[src/rtl/frankie_mon_pkg.sv]
// frankie_mon_pkg: shared state encoding and checkpoint entry layout for the Frankie run monitor
package frankie_mon_pkg;
   localparam int MON_DATA_W = 16;
   localparam int MON_REG_AW = 3;
   localparam int MON_CYC_W  = 16;
   typedef enum logic [1:0] {ST_IDLE, ST_RUN, ST_DONE} state_e;
   typedef struct packed {
      logic [MON_CYC_W-1:0]  cycle;
      logic [MON_REG_AW-1:0] reg_idx;
      logic [MON_DATA_W-1:0] value;
   } entry_t;
endpackage

[src/rtl/frankie_shadow_regs.sv]
// frankie_shadow_regs: shadow register file with write-to-read forwarding
module frankie_shadow_regs #(
   parameter int DATA_W = 16,
   parameter int REG_AW = 3
) (
   input  logic              clock,
   input  logic              reset,
   input  logic              wr_en,
   input  logic [REG_AW-1:0] wr_addr,
   input  logic [DATA_W-1:0] wr_data,
   input  logic [REG_AW-1:0] rd_addr,
   output logic [DATA_W-1:0] rd_data
);
   localparam int N = 2 ** REG_AW;
   logic [DATA_W-1:0] regs_q [N];
   logic [DATA_W-1:0] regs_d [N];
   always_comb begin
      regs_d = regs_q;
      if (wr_en) regs_d[wr_addr] = wr_data;
   end
   always_ff @(posedge clock) begin
      if (!reset) begin
         for (int i = 0; i < N; i++) regs_q[i] <= '0;
      end else begin
         regs_q <= regs_d;
      end
   end
   // a write landing in the checked cycle must be visible to the check
   assign rd_data = (wr_en && wr_addr == rd_addr) ? wr_data : regs_q[rd_addr];
endmodule

[src/rtl/frankie_checkpoint_monitor.sv]
// frankie_checkpoint_monitor: shadows core writebacks and checks a cycle-indexed checkpoint table
module frankie_checkpoint_monitor
   import frankie_mon_pkg::*;
#(
   parameter int DATA_W     = MON_DATA_W,
   parameter int REG_AW     = MON_REG_AW,
   parameter int NUM_CHECKS = 16,
   parameter int CYC_W      = MON_CYC_W,
   parameter int MAX_CYCLES = 4096
) (
   input  logic                            clock,
   input  logic                            reset,
   input  logic                            cfg_wr,
   input  logic [$clog2(NUM_CHECKS)-1:0]   cfg_idx,
   input  logic [CYC_W-1:0]                cfg_cycle,
   input  logic [REG_AW-1:0]               cfg_reg,
   input  logic [DATA_W-1:0]               cfg_value,
   input  logic [$clog2(NUM_CHECKS):0]     cfg_count,
   input  logic                            start,
   input  logic                            wb_en,
   input  logic [REG_AW-1:0]               wb_addr,
   input  logic [DATA_W-1:0]               wb_data,
   output logic                            busy,
   output logic                            done,
   output logic                            pass,
   output logic                            timeout,
   output logic [$clog2(NUM_CHECKS)-1:0]   fail_idx,
   output logic [DATA_W-1:0]               fail_value,
   output logic [CYC_W-1:0]                cycle_count
);
   localparam int IW = $clog2(NUM_CHECKS);
   localparam int CW = IW + 1;
   localparam logic [CYC_W-1:0] MAX_C = CYC_W'(MAX_CYCLES);
   state_e            state_q, state_d;
   logic [CYC_W-1:0]  cycle_q, cycle_d;
   logic [IW-1:0]     ptr_q, ptr_d;
   logic [CW-1:0]     count_q, count_d;
   logic              done_q, done_d;
   logic              pass_q, pass_d;
   logic              timeout_q, timeout_d;
   logic [IW-1:0]     fail_idx_q, fail_idx_d;
   logic [DATA_W-1:0] fail_value_q, fail_value_d;
   entry_t            table_q [NUM_CHECKS];
   entry_t            entry_d;
   entry_t            cur;
   logic              table_we;
   logic [DATA_W-1:0] fwd;
   logic              due, match, last;
   assign entry_d  = '{cycle: cfg_cycle, reg_idx: cfg_reg, value: cfg_value};
   assign table_we = cfg_wr && state_q == ST_IDLE;
   assign cur      = table_q[ptr_q];
   // entries behind the counter are checked as soon as they become current
   assign due      = cur.cycle <= cycle_q;
   assign match    = fwd == cur.value;
   assign last     = (CW'(ptr_q) + CW'(1)) == count_q;
   frankie_shadow_regs #(.DATA_W(DATA_W), .REG_AW(REG_AW)) u_shadow (
      .clock   (clock),
      .reset   (reset),
      .wr_en   (wb_en),
      .wr_addr (wb_addr),
      .wr_data (wb_data),
      .rd_addr (cur.reg_idx),
      .rd_data (fwd)
   );
   always_comb begin
      state_d      = state_q;
      cycle_d      = cycle_q;
      ptr_d        = ptr_q;
      count_d      = count_q;
      done_d       = done_q;
      pass_d       = pass_q;
      timeout_d    = timeout_q;
      fail_idx_d   = fail_idx_q;
      fail_value_d = fail_value_q;
      if (state_q != ST_RUN) begin
         if (start) begin
            state_d      = ST_RUN;
            cycle_d      = '0;
            ptr_d        = '0;
            count_d      = cfg_count;
            done_d       = 1'b0;
            pass_d       = 1'b0;
            timeout_d    = 1'b0;
            fail_idx_d   = '0;
            fail_value_d = '0;
         end
      end else begin
         // timeout outranks any checkpoint decided in the same cycle
         if (count_q == '0) {done_d, pass_d} = 2'b11;
         else if (cycle_q >= MAX_C) {done_d, timeout_d} = 2'b11;
         else if (due && !match) begin
            done_d       = 1'b1;
            fail_idx_d   = ptr_q;
            fail_value_d = fwd;
         end
         else if (due && last) {done_d, pass_d} = 2'b11;
         else if (due) ptr_d = ptr_q + 1'b1;
         if (done_d) state_d = ST_DONE;
         else cycle_d = cycle_q + 1'b1;
      end
   end
   always_ff @(posedge clock) begin
      if (!reset) begin
         state_q      <= ST_IDLE;
         cycle_q      <= '0;
         ptr_q        <= '0;
         count_q      <= '0;
         done_q       <= 1'b0;
         pass_q       <= 1'b0;
         timeout_q    <= 1'b0;
         fail_idx_q   <= '0;
         fail_value_q <= '0;
      end else begin
         state_q      <= state_d;
         cycle_q      <= cycle_d;
         ptr_q        <= ptr_d;
         count_q      <= count_d;
         done_q       <= done_d;
         pass_q       <= pass_d;
         timeout_q    <= timeout_d;
         fail_idx_q   <= fail_idx_d;
         fail_value_q <= fail_value_d;
      end
   end
   always_ff @(posedge clock) begin
      if (table_we) table_q[cfg_idx] <= entry_d;
   end
   assign busy        = state_q == ST_RUN;
   assign done        = done_q;
   assign pass        = pass_q;
   assign timeout     = timeout_q;
   assign fail_idx    = fail_idx_q;
   assign fail_value  = fail_value_q;
   assign cycle_count = cycle_q;
endmodule

[config.mk]
export PLATFORM = asap7
export DESIGN_NAME = frankie_checkpoint_monitor
export DESIGN_NICKNAME = d
export VERILOG_FILES = /design/src/rtl/frankie_mon_pkg.sv /design/src/rtl/frankie_shadow_regs.sv /design/src/rtl/frankie_checkpoint_monitor.sv
export SDC_FILE = /design/constraint.sdc
export NUM_CORES = 1
export LEC_CHECK = 0
export BUFFER_PORTS_ARGS = -buffer_cell BUFx4_ASAP7_75t_R
export CORE_ASPECT_RATIO = 1.5
export CORE_MARGIN = 3
export CORE_UTILIZATION = 67
export CORNER = BC
export CTS_CLUSTER_SIZE = 40
export DETAILED_ROUTE_END_ITERATION = 12
export GPL_TIMING_DRIVEN = 1
export PLACE_DENSITY = 0.91
export SLEW_MARGIN = 20
export SYNTH_ARGS = -nofsm -noshare
export SYNTH_HDL_FRONTEND = slang
export SYNTH_SLANG_ARGS = --single-unit
[constraint.sdc]
# times in ps, capacitances in fF
create_clock -name clock -period 1110 [get_ports clock]
set_clock_uncertainty 20 [all_clocks]
set_input_delay 166.5 -clock clock [delete_from_list [all_inputs] [get_ports clock]]
set_output_delay 166.5 -clock clock [all_outputs]
set_load 1 [all_outputs]
# Word level (Yosys, flattened, before mapping)
# Memory sizes are Yosys's and may differ from the RTL's. A register that Yosys moved wholly into a read port is not among the register bits.
# Index checks and enable logic that the tools add are counted.
[totals] register_bits=178 ramBits=560 input_bits=68 output_inout_bits=40 word_cells=108 memories=1
[mem_list] memory="table_q" words=16 width=35 read_ports=1 rd_clocked_by_memory_dff=1 write_ports=1 line="frankie_checkpoint_monitor.sv:43" source="entry_t table_q [NUM_CHECKS];"
[op_classes] n_addsub=3 n_lt_le_gt_ge=5 n_eq_ne=13 muxes=47 bitwise=2 reduce_logical=20
[ops] op="$mux W16" n=11
[ops] op="$bwmux W128" n=1
[ops] op="$mux W4" n=13
[ops] op="$bmux W16 S3" n=1
[ops] op="$demux W16 S3" n=1
[ops] op="$mux W1" n=17
[ops] op="$add A16 B1 Y16 const B" n=1
[ops] op="$eq A16 B16 Y1" n=1
[ops] op="$ge A16 B13 Y1 const B" n=1
[ops] op="$le A16 B16 Y1" n=1
[ops] op="$ne A2 B2 Y1 const B" n=6
[ops] op="$ge A4 B4 Y1 const B" n=2
[ops] op="$not A3 Y4" n=2
[ops] op="$reduce_and A4 Y1" n=2
[ops] op="$reduce_bool A2 Y1" n=4
[ops] op="$mux W2" n=3
[ops] op="$ne A3 B3 Y1 const B" n=2
[ops] op="$reduce_and A2 Y1" n=3
[ops] op="$reduce_and A6 Y1" n=1
[ops] op="$add A4 B1 Y5 const B" n=1
[ops] op="$eq A5 B5 Y1" n=1
[ops] op="$logic_and A1 B1 Y1" n=5
[ops] op="$logic_not A5 Y1" n=1
[ops] op="$add A4 B1 Y4 const B" n=1
[ops] op="other kinds (8)" n=8

# Depth between registers and ports, before layout
# Gate-level depths: netlist (run 1).
[depth] ltp_word=14 mapped_depth=21 ltp_nobuf=14

# Modules after synthesis
# A second synthesis (run 1) with hierarchy kept.
[hier_totals] hier_cells=4288 area_unflattened_um2=542.595
[by_module_without_submodules] module="frankie_checkpoint_monitor" n_inst=1 cells_each=3563 area_each_um2=448.073 seq_area_each_um2=179.042
[by_module_without_submodules] module="frankie_shadow_regs" n_inst=1 cells_each=725 area_each_um2=94.522 seq_area_each_um2=37.325

# Worst setup path before layout (run 1)
# No wires, ideal clock.
[synth_path] path_type="input to register" from="input port wb_addr[1]" to="register with a tool-made name" setup_time_ps=15.3 t_arrival_ps=480.8 required_time_ps=1074.7 path_slack_ps=594.0 stages=15 n_path_buf=3 path_cell_list="INVx1 > OA211x2 > OR4x1 > AND3x1 > BUFx3 > AND2x2 > BUFx2 > OA211x2 > OR4x1 > OR4x1 > NOR3x2 > AO32x1 > BUFx6f > AND4x1 > OA21x2"
[synth_lines] element="start, declared" line="frankie_checkpoint_monitor.sv:21" source="input logic [REG_AW-1:0] wb_addr,"

==> qor_table.md, run 1 <==
| Item | Reported |
| --- | --- |
| Outcome | finished with violations |
| Violations in the final reports | max-slew violations |
| Average routed wire per standard cell | 2.60 um |
| RD Place Congestion | 0.587 |
| CTS tree | built |
| Layer carrying the most global-route usage | M3 |
| Category of the critical setup timing path | reg2reg |
| Asr flop ratio synth | 0% |
| Total number of vias | 35966 |
| Sum of net half-perimeters after detailed placement | 6750 um |
| Actual slew at the worst max-slew pin | 358 ps |
| Launching element type of the critical path | flop |
| Relative slew slack | -12.0% |
| M2 Usage GRT | 23.6% |
| Post-CTS setup repair buffer count | 0 |
| Count of yosys warnings during synthesis | 1 |
| Die height | 40.3 um |
| # diodes | 0 |
| Number of DRC markers in iteration 0 | 925 |
| Count of hold buffers inserted by post-cts repair | 0 |
| Count of clock tree sinks | 742 |
| Final antenna-violating net count | 0 |
| CP endpoint kind | flop |
| Max Clock Freq | 1180 MHz |
| Routed vias/inst | 8.43 |
| H-Tree Level Count | 2 |
| Synthesized netlist net count | 4266 |
| Pre-antenna DRT Iters | 5 |
| Deepest clock path buffer count | 3 |
| Final sum of negative setup slack | 0 ps |
| Worst Path Required | 1163 ps |
| Chip Width | 28.9 um |
| Synthesized area per cell | 0.125 um2 |
| Clock root buffer | BUFx8_ASAP7_75t_R |
| Number of global-route vias before repair | 31785 |
| Most frequent cells in the layout | DFFHQNx1_ASAP7_75t_R (738), AO21x1_ASAP7_75t_R (635), NOR2x1_ASAP7_75t_R (593), OA211x2_ASAP7_75t_R (427), NAND2x1_ASAP7_75t_R (400) |
| Post-synthesis sequential area ratio | 41.2% |
| Fraction of M3 tracks used by global routing | 24.6% |
| Placeable core area | 775 um2 |
| Clock slew seen by the registers of the worst setup and hold paths | 16 ps |
| Total length of routed wires | 11100 um |
| Power density cells | 6490 mW/mm2 |
| Crit path time final | 850 ps |
| # resized after CTS | 0 |
| Final Util | 68.7% |
| Post-synth design cell area | 525 um2 |
| Leakage power | 329 nW |
| Cell row count | 126 |
| M4 routing resource usage after global routing | 2.36% |
| Initial Util | 67.7% |
| Count of input and output buffers | 107 |
| IR Drop Worst-Case VDD | 2180 uV |
| Ports placed on the boundary | 108 |
| Distinct cells, synth | 46 |
| Number of endpoints with negative hold slack in the final report | 0 |
| Worst min-delay path category | reg2reg |
| Proportion of layout cells with a drive suffix above 1 | 21.5% |
| Detailed-route DRC error count | 0 |
| Net count reported at finish | 4060 |
| Crit share post-route | 76.6% |
| Area of the die | 0.00116 mm2 |
| GRT Total Usage | 11.0% |
| Most frequent standard cell in the layout excluding fill and tap cells | DFFHQNx1_ASAP7_75t_R |
| Filler instances | 3709 |
| Wire length of the first global-routing pass | 16800 um |
| Final Slew Violations | 37 |
| Syn Inst Count | 4198 |
| Later-pin clock latency in the skew report | 76 ps |
| Setup violation total in the final timing report | 0 |
| RSZ-0062 raised after global routing | no |
| Number of clock buffers inserted by TritonCTS | 35 |
| Data arrival at the endpoint of the critical path | 903 ps |
| Number of maximum-capacitance violations | 0 |
| Critical Path Fanout Max | 65 |
| Most frequently used flop master after synthesis | DFFHQNx1_ASAP7_75t_R |
| Total gr overflow | 0 |
| Pin count of the biggest net entering global routing | 141 |
| Number of storage elements in the synthesis netlist | 742 |
| Layout overhead on the synthesized area | 1.46% |
-- registers in the layout (all words and copies together) (netlist names), 2 cells and up, named ones only --
| register | count |
|---|---|
| fail_value | 16 |
| table_q | 560 |
| count_q | 5 |
| ptr_q | 4 |
| cycle_count | 16 |
| u_shadow.regs_q | 128 |
| state_q | 2 |
| fail_idx | 4 |
-- synth_stat cells, types with 9 or more instances --
library cell,count,area (um2)
OR4x1_ASAP7_75t_R,20,2.04
NOR2x1_ASAP7_75t_R,593,51.9
AOI21x1_ASAP7_75t_R,26,3.03
OA21x2_ASAP7_75t_R,115,11.7
OA211x2_ASAP7_75t_R,427,49.8
AND5x1_ASAP7_75t_R,9,1.05
AND2x2_ASAP7_75t_R,37,3.24
NOR3x1_ASAP7_75t_R,12,1.92
OR3x1_ASAP7_75t_R,136,11.9
AOI221x1_ASAP7_75t_R,13,2.65
AO21x1_ASAP7_75t_R,635,55.5
BUFx3_ASAP7_75t_R,18,1.57
NAND2x1_ASAP7_75t_R,400,35.0
OA33x2_ASAP7_75t_R,9,1.31
DFFHQNx1_ASAP7_75t_R,742,216
OAI21x1_ASAP7_75t_R,49,5.72
OR2x2_ASAP7_75t_R,17,1.49
AND3x1_ASAP7_75t_R,163,14.3
BUFx2_ASAP7_75t_R,349,25.4
INVx1_ASAP7_75t_R,327,14.3
AND4x1_ASAP7_75t_R,16,1.63
AOI22x1_ASAP7_75t_R,10,1.46
-- cells by family (layout without fill, tap and decap cells) --
group                    count (synthesis)  in the layout  synth area share, %
XOR/XNOR                                12             12                0.366
buffers and inverters                  710            528                 8.34
AO/OA/AOI/OAI                         1316           1316                 26.0
AND/OR/NAND/NOR                       1414           1414                 24.0
adder cells (fa/ha/maj)                  4              4               0.0999
flip-flops                             742            742                 41.2
-- power by group --
part	switching [W]	internal, W	leakage (nW)
logic	0.000449	0.000638	199
clock network	0.000350	0.000361	14.6
registers	0.000207	0.00145	115
-- layer usage --
metal	share of wire, %	routed length, um
M2	32	3570
M3	52	5790
M4	13	1400
M5	2.9	317
M6	0.018	2
M7	0	0
-- worst paths after layout --
check                     start             end  slack, ps  cells after the start
hold / removal    fail_value[3]   fail_value[3]         28                      2
setup / recovery           flop  cycle_count[9]        260                     14
setup reg to reg           flop  cycle_count[9]        260                     14
hold reg to reg   fail_value[3]   fail_value[3]         28                      2
-- layout make-up --
type	instances	area (um2)	area share (%)
Timing Repair Buffer	139	14.4	2.71
Clock buffer	51	14.0	2.62
Multi-Input combinational cell	2746	265	49.8
Tap cell	252	7.35	1.38
Inverter	328	14.4	2.71
Clock inverter	10	0.933	0.175
Sequential cell	742	216	40.6
-- stage by stage --
stage | hold WS [ps] | instance area [um2] | cells | setup WS [ps] | total power, W
after floorplan | 24.8 | 525 | 4198 | 594 | 0.00266
after global placement | 27.3 | 517 | 4205 | 320 | 0.00274
after detailed placement | 27.2 | 517 | 4205 | 315 | 0.00276
after CTS | 27.3 | 532 | 4266 | 319 | 0.00344
after global routing | 28.2 | 533 | 4268 | 255 | 0.00354
final | 28.0 | 533 | 4268 | 260 | 0.00346
-- critical path, stage by stage (launching register included) --
cell,delay (ps)
DFFHQNx2_ASAP7_75t_R,88
INVx2_ASAP7_75t_R,49
OA211x2_ASAP7_75t_R,46
OR3x1_ASAP7_75t_R,29
NAND3x2_ASAP7_75t_R,60
NAND2x1_ASAP7_75t_R,96
XNOR2x2_ASAP7_75t_R,51
AND2x2_ASAP7_75t_R,57
OA211x2_ASAP7_75t_R,37
OR4x1_ASAP7_75t_R,26
OR4x1_ASAP7_75t_R,32
NOR3x2_ASAP7_75t_R,17
AO21x1_ASAP7_75t_R,81
NOR3x1_ASAP7_75t_R,35
OR4x2_ASAP7_75t_R,35
Note: power is estimated with default switching activity, not from simulation.
==> run 2, diff against run 1 <==
- ABC_AREA: unset -> 1
- CORE_UTILIZATION: 67 -> 57
- PLACE_DENSITY: 0.91 -> 0.83
- clock period: 1110 -> 750 ps (I/O delays scaled with it)
==> run 2 against run 1 <==
The flow still finishes with violations (max-slew violations). Utilization down 9.4 points. Critical endpoint is now fail_value[7]. Combinational power rose by 71%. Die area increased by 22%. Synthesized area grew 8.2%. Hold slack got worse by 11 ps. Critical path depth rose by 8. Cell area is 9.7% higher. Maximum frequency up 20%. Largest cell class unchanged.
==> qor_table.md, run 2 <==
| Item | Reported | Change |
| --- | --- | --- |
| Most frequently used flop master after synthesis | DFFHQNx1_ASAP7_75t_R |  |
| Compound-gate portion of the synthesized area | 32.7% | +6.7 points |
| Pre-antenna DRT Iters | 4 | -1 |
| Worst min-delay path category | reg2reg |  |
| Clock root buffer | BUFx8_ASAP7_75t_R |  |
| Initial Util | 57.7% | -10 points |
| Share of the synthesized netlist area taken by xor and xnor gates | 0.621% | +0.25 points |
| Average routed wire per standard cell | 2.63 um | +1.4% |
| Adder-Cell Fraction of Synth Area | 0.0693% | -0.031 points |
| Synthesized area per cell | 0.125 um2 | -0.48% |
| RSZ-0062 raised after global routing | no |  |
| RD Place Congestion | 0.566 | -3.7% |
| Number of endpoints with negative hold slack in the final report | 0 | unchanged |
| Post-synthesis sequential area ratio | 38.1% | -3.1 points |
| Total length of routed wires | 12600 um | +13% |
| Count of hold buffers inserted by post-cts repair | 0 | unchanged |
| Number of maximum-capacitance violations | 0 | unchanged |
| Crit share post-route | 94.7% | +18 points |
| Register-to-Register Setup Slack | 40 ps | -220 ps |
| Multi-input combinational cell area | 309 um2 | +17% |
| Syn Inst Count | 4564 | +8.7% |
| Number of clock buffers inserted by TritonCTS | 37 | +5.7% |
| Power density cells | 9020 mW/mm2 | +39% |
| Ports placed on the boundary | 108 | unchanged |
| Count of yosys warnings during synthesis | 1 | unchanged |
| Wire length of the first global-routing pass | 19100 um | +14% |
| Detailed-route DRC error count | 0 | unchanged |
| Reg-to-reg endpoint | fail_value[7] |  |
| # resized after CTS | 0 | unchanged |
| Fraction of post-synthesis cell area in the top cell type by area | 38.1% | -3.1 points |
| Deepest clock path buffer count | 3 | unchanged |
| Critical Path, Cell by Cell | INVx2 > AOI21x1 > NAND2x1 > INVx2 > NOR2x2 > NOR2x2 > BUFx6f > BUFx16f > NAND2x1 > AOI21x1 > OAI21x1 > AOI21x1 > NOR2x1 > XOR2x2 > NOR2x1 > NAND2x1 > NOR2x1 > NAND2x1 > AND3x1 > INVx4 > AO21x1 > AOI21x1 |  |
| Total gr overflow | 0 | unchanged |
| Proportion of layout cells with a drive suffix above 1 | 23.1% | +1.6 points |
| Violations in the final reports | max-slew violations |  |
| Pin count of the biggest net entering global routing | 145 | +2.8% |
| Placeable core area | 985 um2 | +27% |
| IR Drop Worst-Case VDD | 3500 uV | +60% |
| Max Clock Freq | 1410 MHz | +20% |
| Largest register by flop count | table_q |  |
| Routed vias/inst | 8.11 | -3.8% |
| R2r worst-path depth | 22 | +8 |
| Distinct cells, synth | 38 | -17% |
| Worst Path Required | 790 ps | -373 ps |
| Most frequent cells in the layout | NAND2x1_ASAP7_75t_R (812), AO21x1_ASAP7_75t_R (738), DFFHQNx1_ASAP7_75t_R (738), OA21x2_ASAP7_75t_R (532), INVx1_ASAP7_75t_R (291) |  |
| Final antenna-violating net count | 0 | unchanged |
| # diodes | 0 | unchanged |
| Area of the die | 0.00142 mm2 | +22% |
| Seq. cell area | 216 um2 | unchanged |
| Cell count of the worst hold path | 1 | -1 |
| Number of DRC markers in iteration 0 | 821 | -11% |
| Actual slew at the worst max-slew pin | 340 ps | -18.0 ps |
| Synthesized netlist net count | 4632 | +8.6% |
| Setup violation total in the final timing report | 0 | unchanged |
| Leakage power | 362 nW | +10% |
| CTS tree | built |  |
| Clock slew seen by the registers of the worst setup and hold paths | 17 ps | +2 ps |
| List of most frequent post-synthesis cells | NAND2x1_ASAP7_75t_R (828), DFFHQNx1_ASAP7_75t_R (742), AO21x1_ASAP7_75t_R (738), OA21x2_ASAP7_75t_R (532), BUFx2_ASAP7_75t_R (313) |  |
| GRT Total Usage | 10.3% | -0.70 points |
| Leading area contributor after synthesis | DFFHQNx1_ASAP7_75t_R |  |
| Area fraction in and, or, nand and nor cells after synthesis | 20.9% | -3.1 points |
| Data arrival at the endpoint of the critical path | 751 ps | -153 ps |
| Number of storage elements in the synthesis netlist | 742 | unchanged |
| Registers with the most flip-flops | table_q x560, u_shadow.regs_q x128 |  |
| Most numerous cell in the Yosys netlist | NAND2x1_ASAP7_75t_R |  |
| Net count reported at finish | 4457 | +9.8% |
| Number of flip-flops under the largest register name | 560 | unchanged |
| Sum of net half-perimeters after detailed placement | 7760 um | +15% |
| Crit path capture | fail_value[7] |  |
| Asr flop ratio synth | 0% | unchanged |
| Count of clock tree sinks | 742 | unchanged |
| Relative slew slack | -6.37% | +5.6 points |
| Filler instances | 4979 | +34% |
| Critical Path Fanout Max | 57 | -12% |
| Number of global-route vias before repair | 34818 | +9.5% |
| Final Slew Violations | 26 | -30% |
| Later-pin clock latency in the skew report | 78 ps | +2 ps |
| Launching element type of the critical path | flop |  |
| Final sum of negative setup slack | 0 ps | unchanged |
| Total number of vias | 38720 | +7.7% |
| Most frequent standard cell in the layout excluding fill and tap cells | NAND2x1_ASAP7_75t_R |  |
| Crit path time final | 710 ps | -140 ps |
| CP endpoint kind | flop |  |
| Outcome | finished with violations |  |
| Category of the critical setup timing path | reg2reg |  |
| Cell row count | 142 | +13% |
| Layout overhead on the synthesized area | 2.89% |  |
| Slowest cell delay on critical path | 70 ps | -25 ps |
| H-Tree Level Count | 2 | unchanged |
| Combinational family with the most area after synthesis | compound AO/OA/AOI/OAI gates |  |
| Hold slack final | 17.2 ps | -10.8 ps |
| Die height | 44.7 um | +11% |
| Slowest-stage cell, CP | DFFHQNx2_ASAP7_75t_R |  |
| Top cells by area, synth | DFFHQNx1_ASAP7_75t_R (38%), NAND2x1_ASAP7_75t_R (13%), AO21x1_ASAP7_75t_R (11%) |  |
| Chip Width | 31.8 um | +10% |
| Post-CTS setup repair buffer count | 0 | unchanged |
| Post-synth design cell area | 568 um2 | +8.2% |
| Count of input and output buffers | 107 | unchanged |
-- run 2: power by group --
part / switching (W) / internal, W
Clock: 0.000560 / 0.000582
Sequential: 0.000232 / 0.00204
Combinational: 0.000956 / 0.000905
-- run 2: final cells by class --
type / instances / share of cell area (%)
clock buffer: 51 / 2.53
tap: 356 / 1.78
sequential: 742 / 37.0
clock inverter: 17 / 0.484
multi-input combinational: 3146 / 52.9
timing repair buffer: 163 / 3.01
inverter: 299 / 2.27
-- run 2: per-layer routing --
metal / share of wire (%) / global-route usage [%] / wire length, um / up-vias
M1: - / - / - / 14798
M6: 0 / 0 / 0 / 0
M5: 2.4 / 1.65 / 301 / 0
M2: 34 / 21.8 / 4250 / 21584
M7: 0 / 0 / 0 / -
M4: 9.7 / 2.05 / 1220 / 208
M3: 54 / 23.8 / 6790 / 2130
-- run 2: logic make-up (layout without fill, tap and decap cells) --
logic type	count (synthesis)	count (layout)
compound gates	1841	1841
simple gates	1280	1280
flops	742	742
buf+inv	676	530
xor+xnor	22	22
fa+ha+maj	3	3
-- run 2: worst min-delay path by stage --
stage / startpoint / end / slack, ps
3_3_place_gp: pass / pass / 17
5_1_grt: pass / pass / 19
2_1_floorplan: pass / pass / 15
6_report: pass / pass / 17
4_1_cts: pass / pass / 17
3_5_place_dp: pass / pass / 17
-- run 2: per-stage QoR --
stage / util [%] / std cells / power, W / instance area (um2) / worst slack, ps
after global routing: 59.3 / 4774 / 0.00539 / 585 / 44.8
after detailed placement: 57.4 / 4700 / 0.00415 / 566 / 105
after global placement: 57.4 / 4698 / 0.00414 / 565 / 111
after CTS: 59.2 / 4768 / 0.00525 / 583 / 96.5
after floorplan: - / 4564 / 0.00400 / 568 / 325
final: 59.3 / 4774 / 0.00527 / 585 / 39.7
-- run 2: worst max-delay path, delay by kind of cell (launching register included) --
kind	cells	cell delay, ps
and+or+nand+nor	10	216
AOI/OAI and AO/OA	6	99
buffers and inverters	5	172
DFF	1	70
xor gates and xnor gates	1	26
==> run 3, diff against run 2 <==
- CELL_PAD_IN_SITES_DETAIL_PLACEMENT: unset -> 1
- CELL_PAD_IN_SITES_GLOBAL_PLACEMENT: unset -> 2
- CORE_UTILIZATION: 57 -> 42
- PLACE_DENSITY: 0.83 -> 0.79
- clock period: 750 -> 720 ps (I/O delays scaled with it)
==> run 3 against run 2 <==
The run now ends clean. Maximum frequency increased by 7.4%. Die area increased by 30%. Routed wire length increased by 19%. Sequential cell count unchanged. Worst setup slack improved by 19 ps. Total power increased by 9.7%. Cell area increased by 1.3%. Cell count increased by 1.5%. Critical path type unchanged. Critical endpoint is now fail_value[0]. Largest power group unchanged. Highest routed layer unchanged.
==> qor_table.md, run 3 (same netlist as run 2, synthesis figures left out) <==
| Item | Reported | Change |
| --- | --- | --- |
| Die height | 51.1 um | +14% |
| Pre-antenna DRT Iters | 4 | unchanged |
| Deepest clock path buffer count | 3 | unchanged |
| Actual slew at the worst max-slew pin | 251 ps | -89.3 ps |
| Seq. cell area | 216 um2 | unchanged |
| Average routed wire per standard cell | 3.07 um | +17% |
| Worst min-delay path category | reg2reg |  |
| Most frequent CP cell | AOI21x1_ASAP7_75t_R |  |
| RD Place Congestion | 0.569 | +0.62% |
| Initial Util | 42.6% | -15 points |
| Pin count of the biggest net entering global routing | 134 | -7.6% |
| Critical Path Fanout Max | 34 | -40% |
| Count of hold buffers inserted by post-cts repair | 0 | unchanged |
| Total gr overflow | 0 | unchanged |
| Later-pin clock latency in the skew report | 75 ps | -3 ps |
| Detailed-route DRC error count | 0 | unchanged |
| RSZ-0062 raised after global routing | no |  |
| Final Util | 44.3% | -15 points |
| Proportion of layout cells with a drive suffix above 1 | 23.4% | +0.26 points |
| Number of DRC markers in iteration 0 | 611 | -26% |
| Outcome | finished clean |  |
| Most frequent cells in the layout | NAND2x1_ASAP7_75t_R (812), AO21x1_ASAP7_75t_R (738), DFFHQNx1_ASAP7_75t_R (738), OA21x2_ASAP7_75t_R (532), INVx1_ASAP7_75t_R (291) |  |
| Final Slew Violations | 0 | -100% |
| Wire length of the first global-routing pass | 21900 um | +15% |
| Slowest-stage cell, CP | DFFHQNx3_ASAP7_75t_R |  |
| Total length of routed wires | 14900 um | +19% |
| Count of input and output buffers | 107 | unchanged |
| Cell count of the worst hold path | 1 | unchanged |
| Leakage power | 368 nW | +1.7% |
| Register-to-Register Setup Slack | 59 ps | +19 ps |
| Total number of vias | 38635 | -0.22% |
| Cell row count | 165 | +16% |
| Sum of net half-perimeters after detailed placement | 9300 um | +20% |
| Final sum of negative setup slack | 0 ps | unchanged |
| Startpoint of the worst hold path | pass |  |
| Setup WS post-layout | 58.9 ps | +19.2 ps |
| Number of instances in the placed design | 4775 | +1.6% |
| Setup violation total in the final timing report | 0 | unchanged |
| Number of flip-flops under the largest register name | 560 | unchanged |
| CTS tree | built |  |
| Crit share post-route | 91.8% | -2.9 points |
| Routed vias/inst | 7.97 | -1.7% |
| Slowest cell delay on critical path | 79 ps | +9 ps |
| Net count reported at finish | 4473 | +0.36% |
| Post-CTS setup repair buffer count | 0 | unchanged |
| # diodes | 0 | unchanged |
| Launching element type of the critical path | flop |  |
| Relative slew slack | 21.5% | +28 points |
| Reg-to-reg endpoint | fail_value[0] |  |
| R2r worst-path depth | 23 | +4.5% |
| Worst Path Required | 754 ps | -36 ps |
| Non-Filler Instances | 4846 | +1.5% |
| Clock root buffer | BUFx16f_ASAP7_75t_R |  |
| Area of the die | 0.00184 mm2 | +30% |
| Critical Path, Cell by Cell | INVx5 > AOI21x1 > AOI21x1 > NAND2x1 > INVx2 > NOR2x2 > NOR2x2 > AOI21x1 > NAND2x1 > NOR2x2 > BUFx3 > AND2x2 > INVx1 > AOI21x1 > NOR2x1 > NOR2x1 > NAND2x1 > NOR2x1 > NAND2x1 > AND3x1 > INVx4 > AO21x1 > AOI21x1 |  |
| CP endpoint kind | flop |  |
| Dominant delay contributor by cell family on the critical path | simple AND/OR/NAND/NOR gates |  |
| Most frequent standard cell in the layout excluding fill and tap cells | NAND2x1_ASAP7_75t_R |  |
| Data arrival at the endpoint of the critical path | 695 ps | -55 ps |
| Power density cells | 9770 mW/mm2 | +8.3% |
| CP Buf/Inv Count | 5 | unchanged |
| Placeable core area | 0.00134 mm2 | +35% |
| Number of endpoints with negative hold slack in the final report | 0 | unchanged |
| Count of clock tree sinks | 742 | unchanged |
| Filler instances | 8361 | +68% |
| Chip Width | 36.0 um | +13% |
| Crit path time final | 661 ps | -49.2 ps |
| H-Tree Level Count | 2 | unchanged |
| Number of maximum-capacitance violations | 0 | unchanged |
| GRT Total Usage | 9.46% | -0.85 points |
| Pre-CTS WS | 73.8 ps | -31.1 ps |
| # resized after CTS | 0 | unchanged |
| Number of global-route vias before repair | 36145 | +3.8% |
| Max Clock Freq | 1510 MHz | +7.4% |
| Hold Path Sink | pass |  |
| Layout overhead on the synthesized area | 4.19% |  |
| IR Drop Worst-Case VDD | 3600 uV | +3.1% |
| Final antenna-violating net count | 0 | unchanged |
| Ports placed on the boundary | 108 | unchanged |
| Category of the critical setup timing path | reg2reg |  |
| Registers with the most flip-flops | table_q x560, u_shadow.regs_q x128 |  |
| Largest register by flop count | table_q |  |
| Multi-input combinational cell area | 309 um2 | unchanged |
| Number of clock buffers inserted by TritonCTS | 39 | +5.4% |
| Clock slew seen by the registers of the worst setup and hold paths | 15 ps | -3 ps |
==> run 3: changes by cell type in the layout (fill, tap and decap cells not counted), moves of 2 or more <==
cell,previous run,this run
BUFx24_ASAP7_75t_R,6,39
BUFx16f_ASAP7_75t_R,34,7
BUFx3_ASAP7_75t_R,36,56
BUFx10_ASAP7_75t_R,5,0
BUFx4f_ASAP7_75t_R,3,8
BUFx8_ASAP7_75t_R,5,0
INVx3_ASAP7_75t_R,11,6
CKINVDCx6p67_ASAP7_75t_R,0,3
BUFx12_ASAP7_75t_R,2,4
CKINVDCx5p33_ASAP7_75t_R,2,0
==> run 3: how the worst max path moves through the flow <==
stage | startpoint | to | slack (ps) | depth (start not counted)
final | flop | fail_value[0] | 59 | 23
after global routing | flop | fail_value[0] | 31 | 23
after CTS | flop | fail_value[0] | 63 | 23
after detailed placement | flop | fail_value[0] | 74 | 23
after global placement | flop | fail_value[0] | 74 | 23
after floorplan | flop | cycle_count[10] | 295 | 22
==> run 3: power by group <==
| part | internal, W | switching, W |
|---|---|---|
| clock network | 0.000866 | 0.000593 |
| logic | 0.000946 | 0.00102 |
| registers | 0.00212 | 0.000237 |
==> run 3: cell type report <==
cell class / count / share of cell area, %
tap: 413 / 2.03
timing repair buffer: 177 / 3.08
sequential: 742 / 36.6
multi-input combinational: 3146 / 52.2
clock inverter: 11 / 0.350
clock buffer: 58 / 3.49
inverter: 299 / 2.25
==> run 3: layer usage <==
metal,vias up,part of all wire [%],global-route usage (%),wire [um]
M5,0,2.7,1.83,403
M4,194,5.1,1.47,761
M2,22419,37,19.3,5500
M3,1193,55,22.5,8230
M1,14829,-,-,-
M6,0,0,0,0
M7,-,0,0,0
==> run 3: worst register-to-register path, delay by kind of cell (launching register included) <==
family                 cells  stage delay, ps
AOI/OAI and AO/OA          6             113
buffers and inverters      5             168
DFF                        1              79
and+or+nand+nor           12             265
==> run 3: stage by stage <==
| stage | hold WS (ps) | total power [W] | instance area [um2] |
|---|---|---|---|
| after floorplan | 15.2 | 0.00417 | 568 |
| after global placement | 16.5 | 0.00436 | 569 |
| after detailed placement | 17.2 | 0.00437 | 569 |
| after CTS | 17.5 | 0.00580 | 591 |
| after global routing | 18.1 | 0.00594 | 592 |
| final | 17.1 | 0.00578 | 592 |
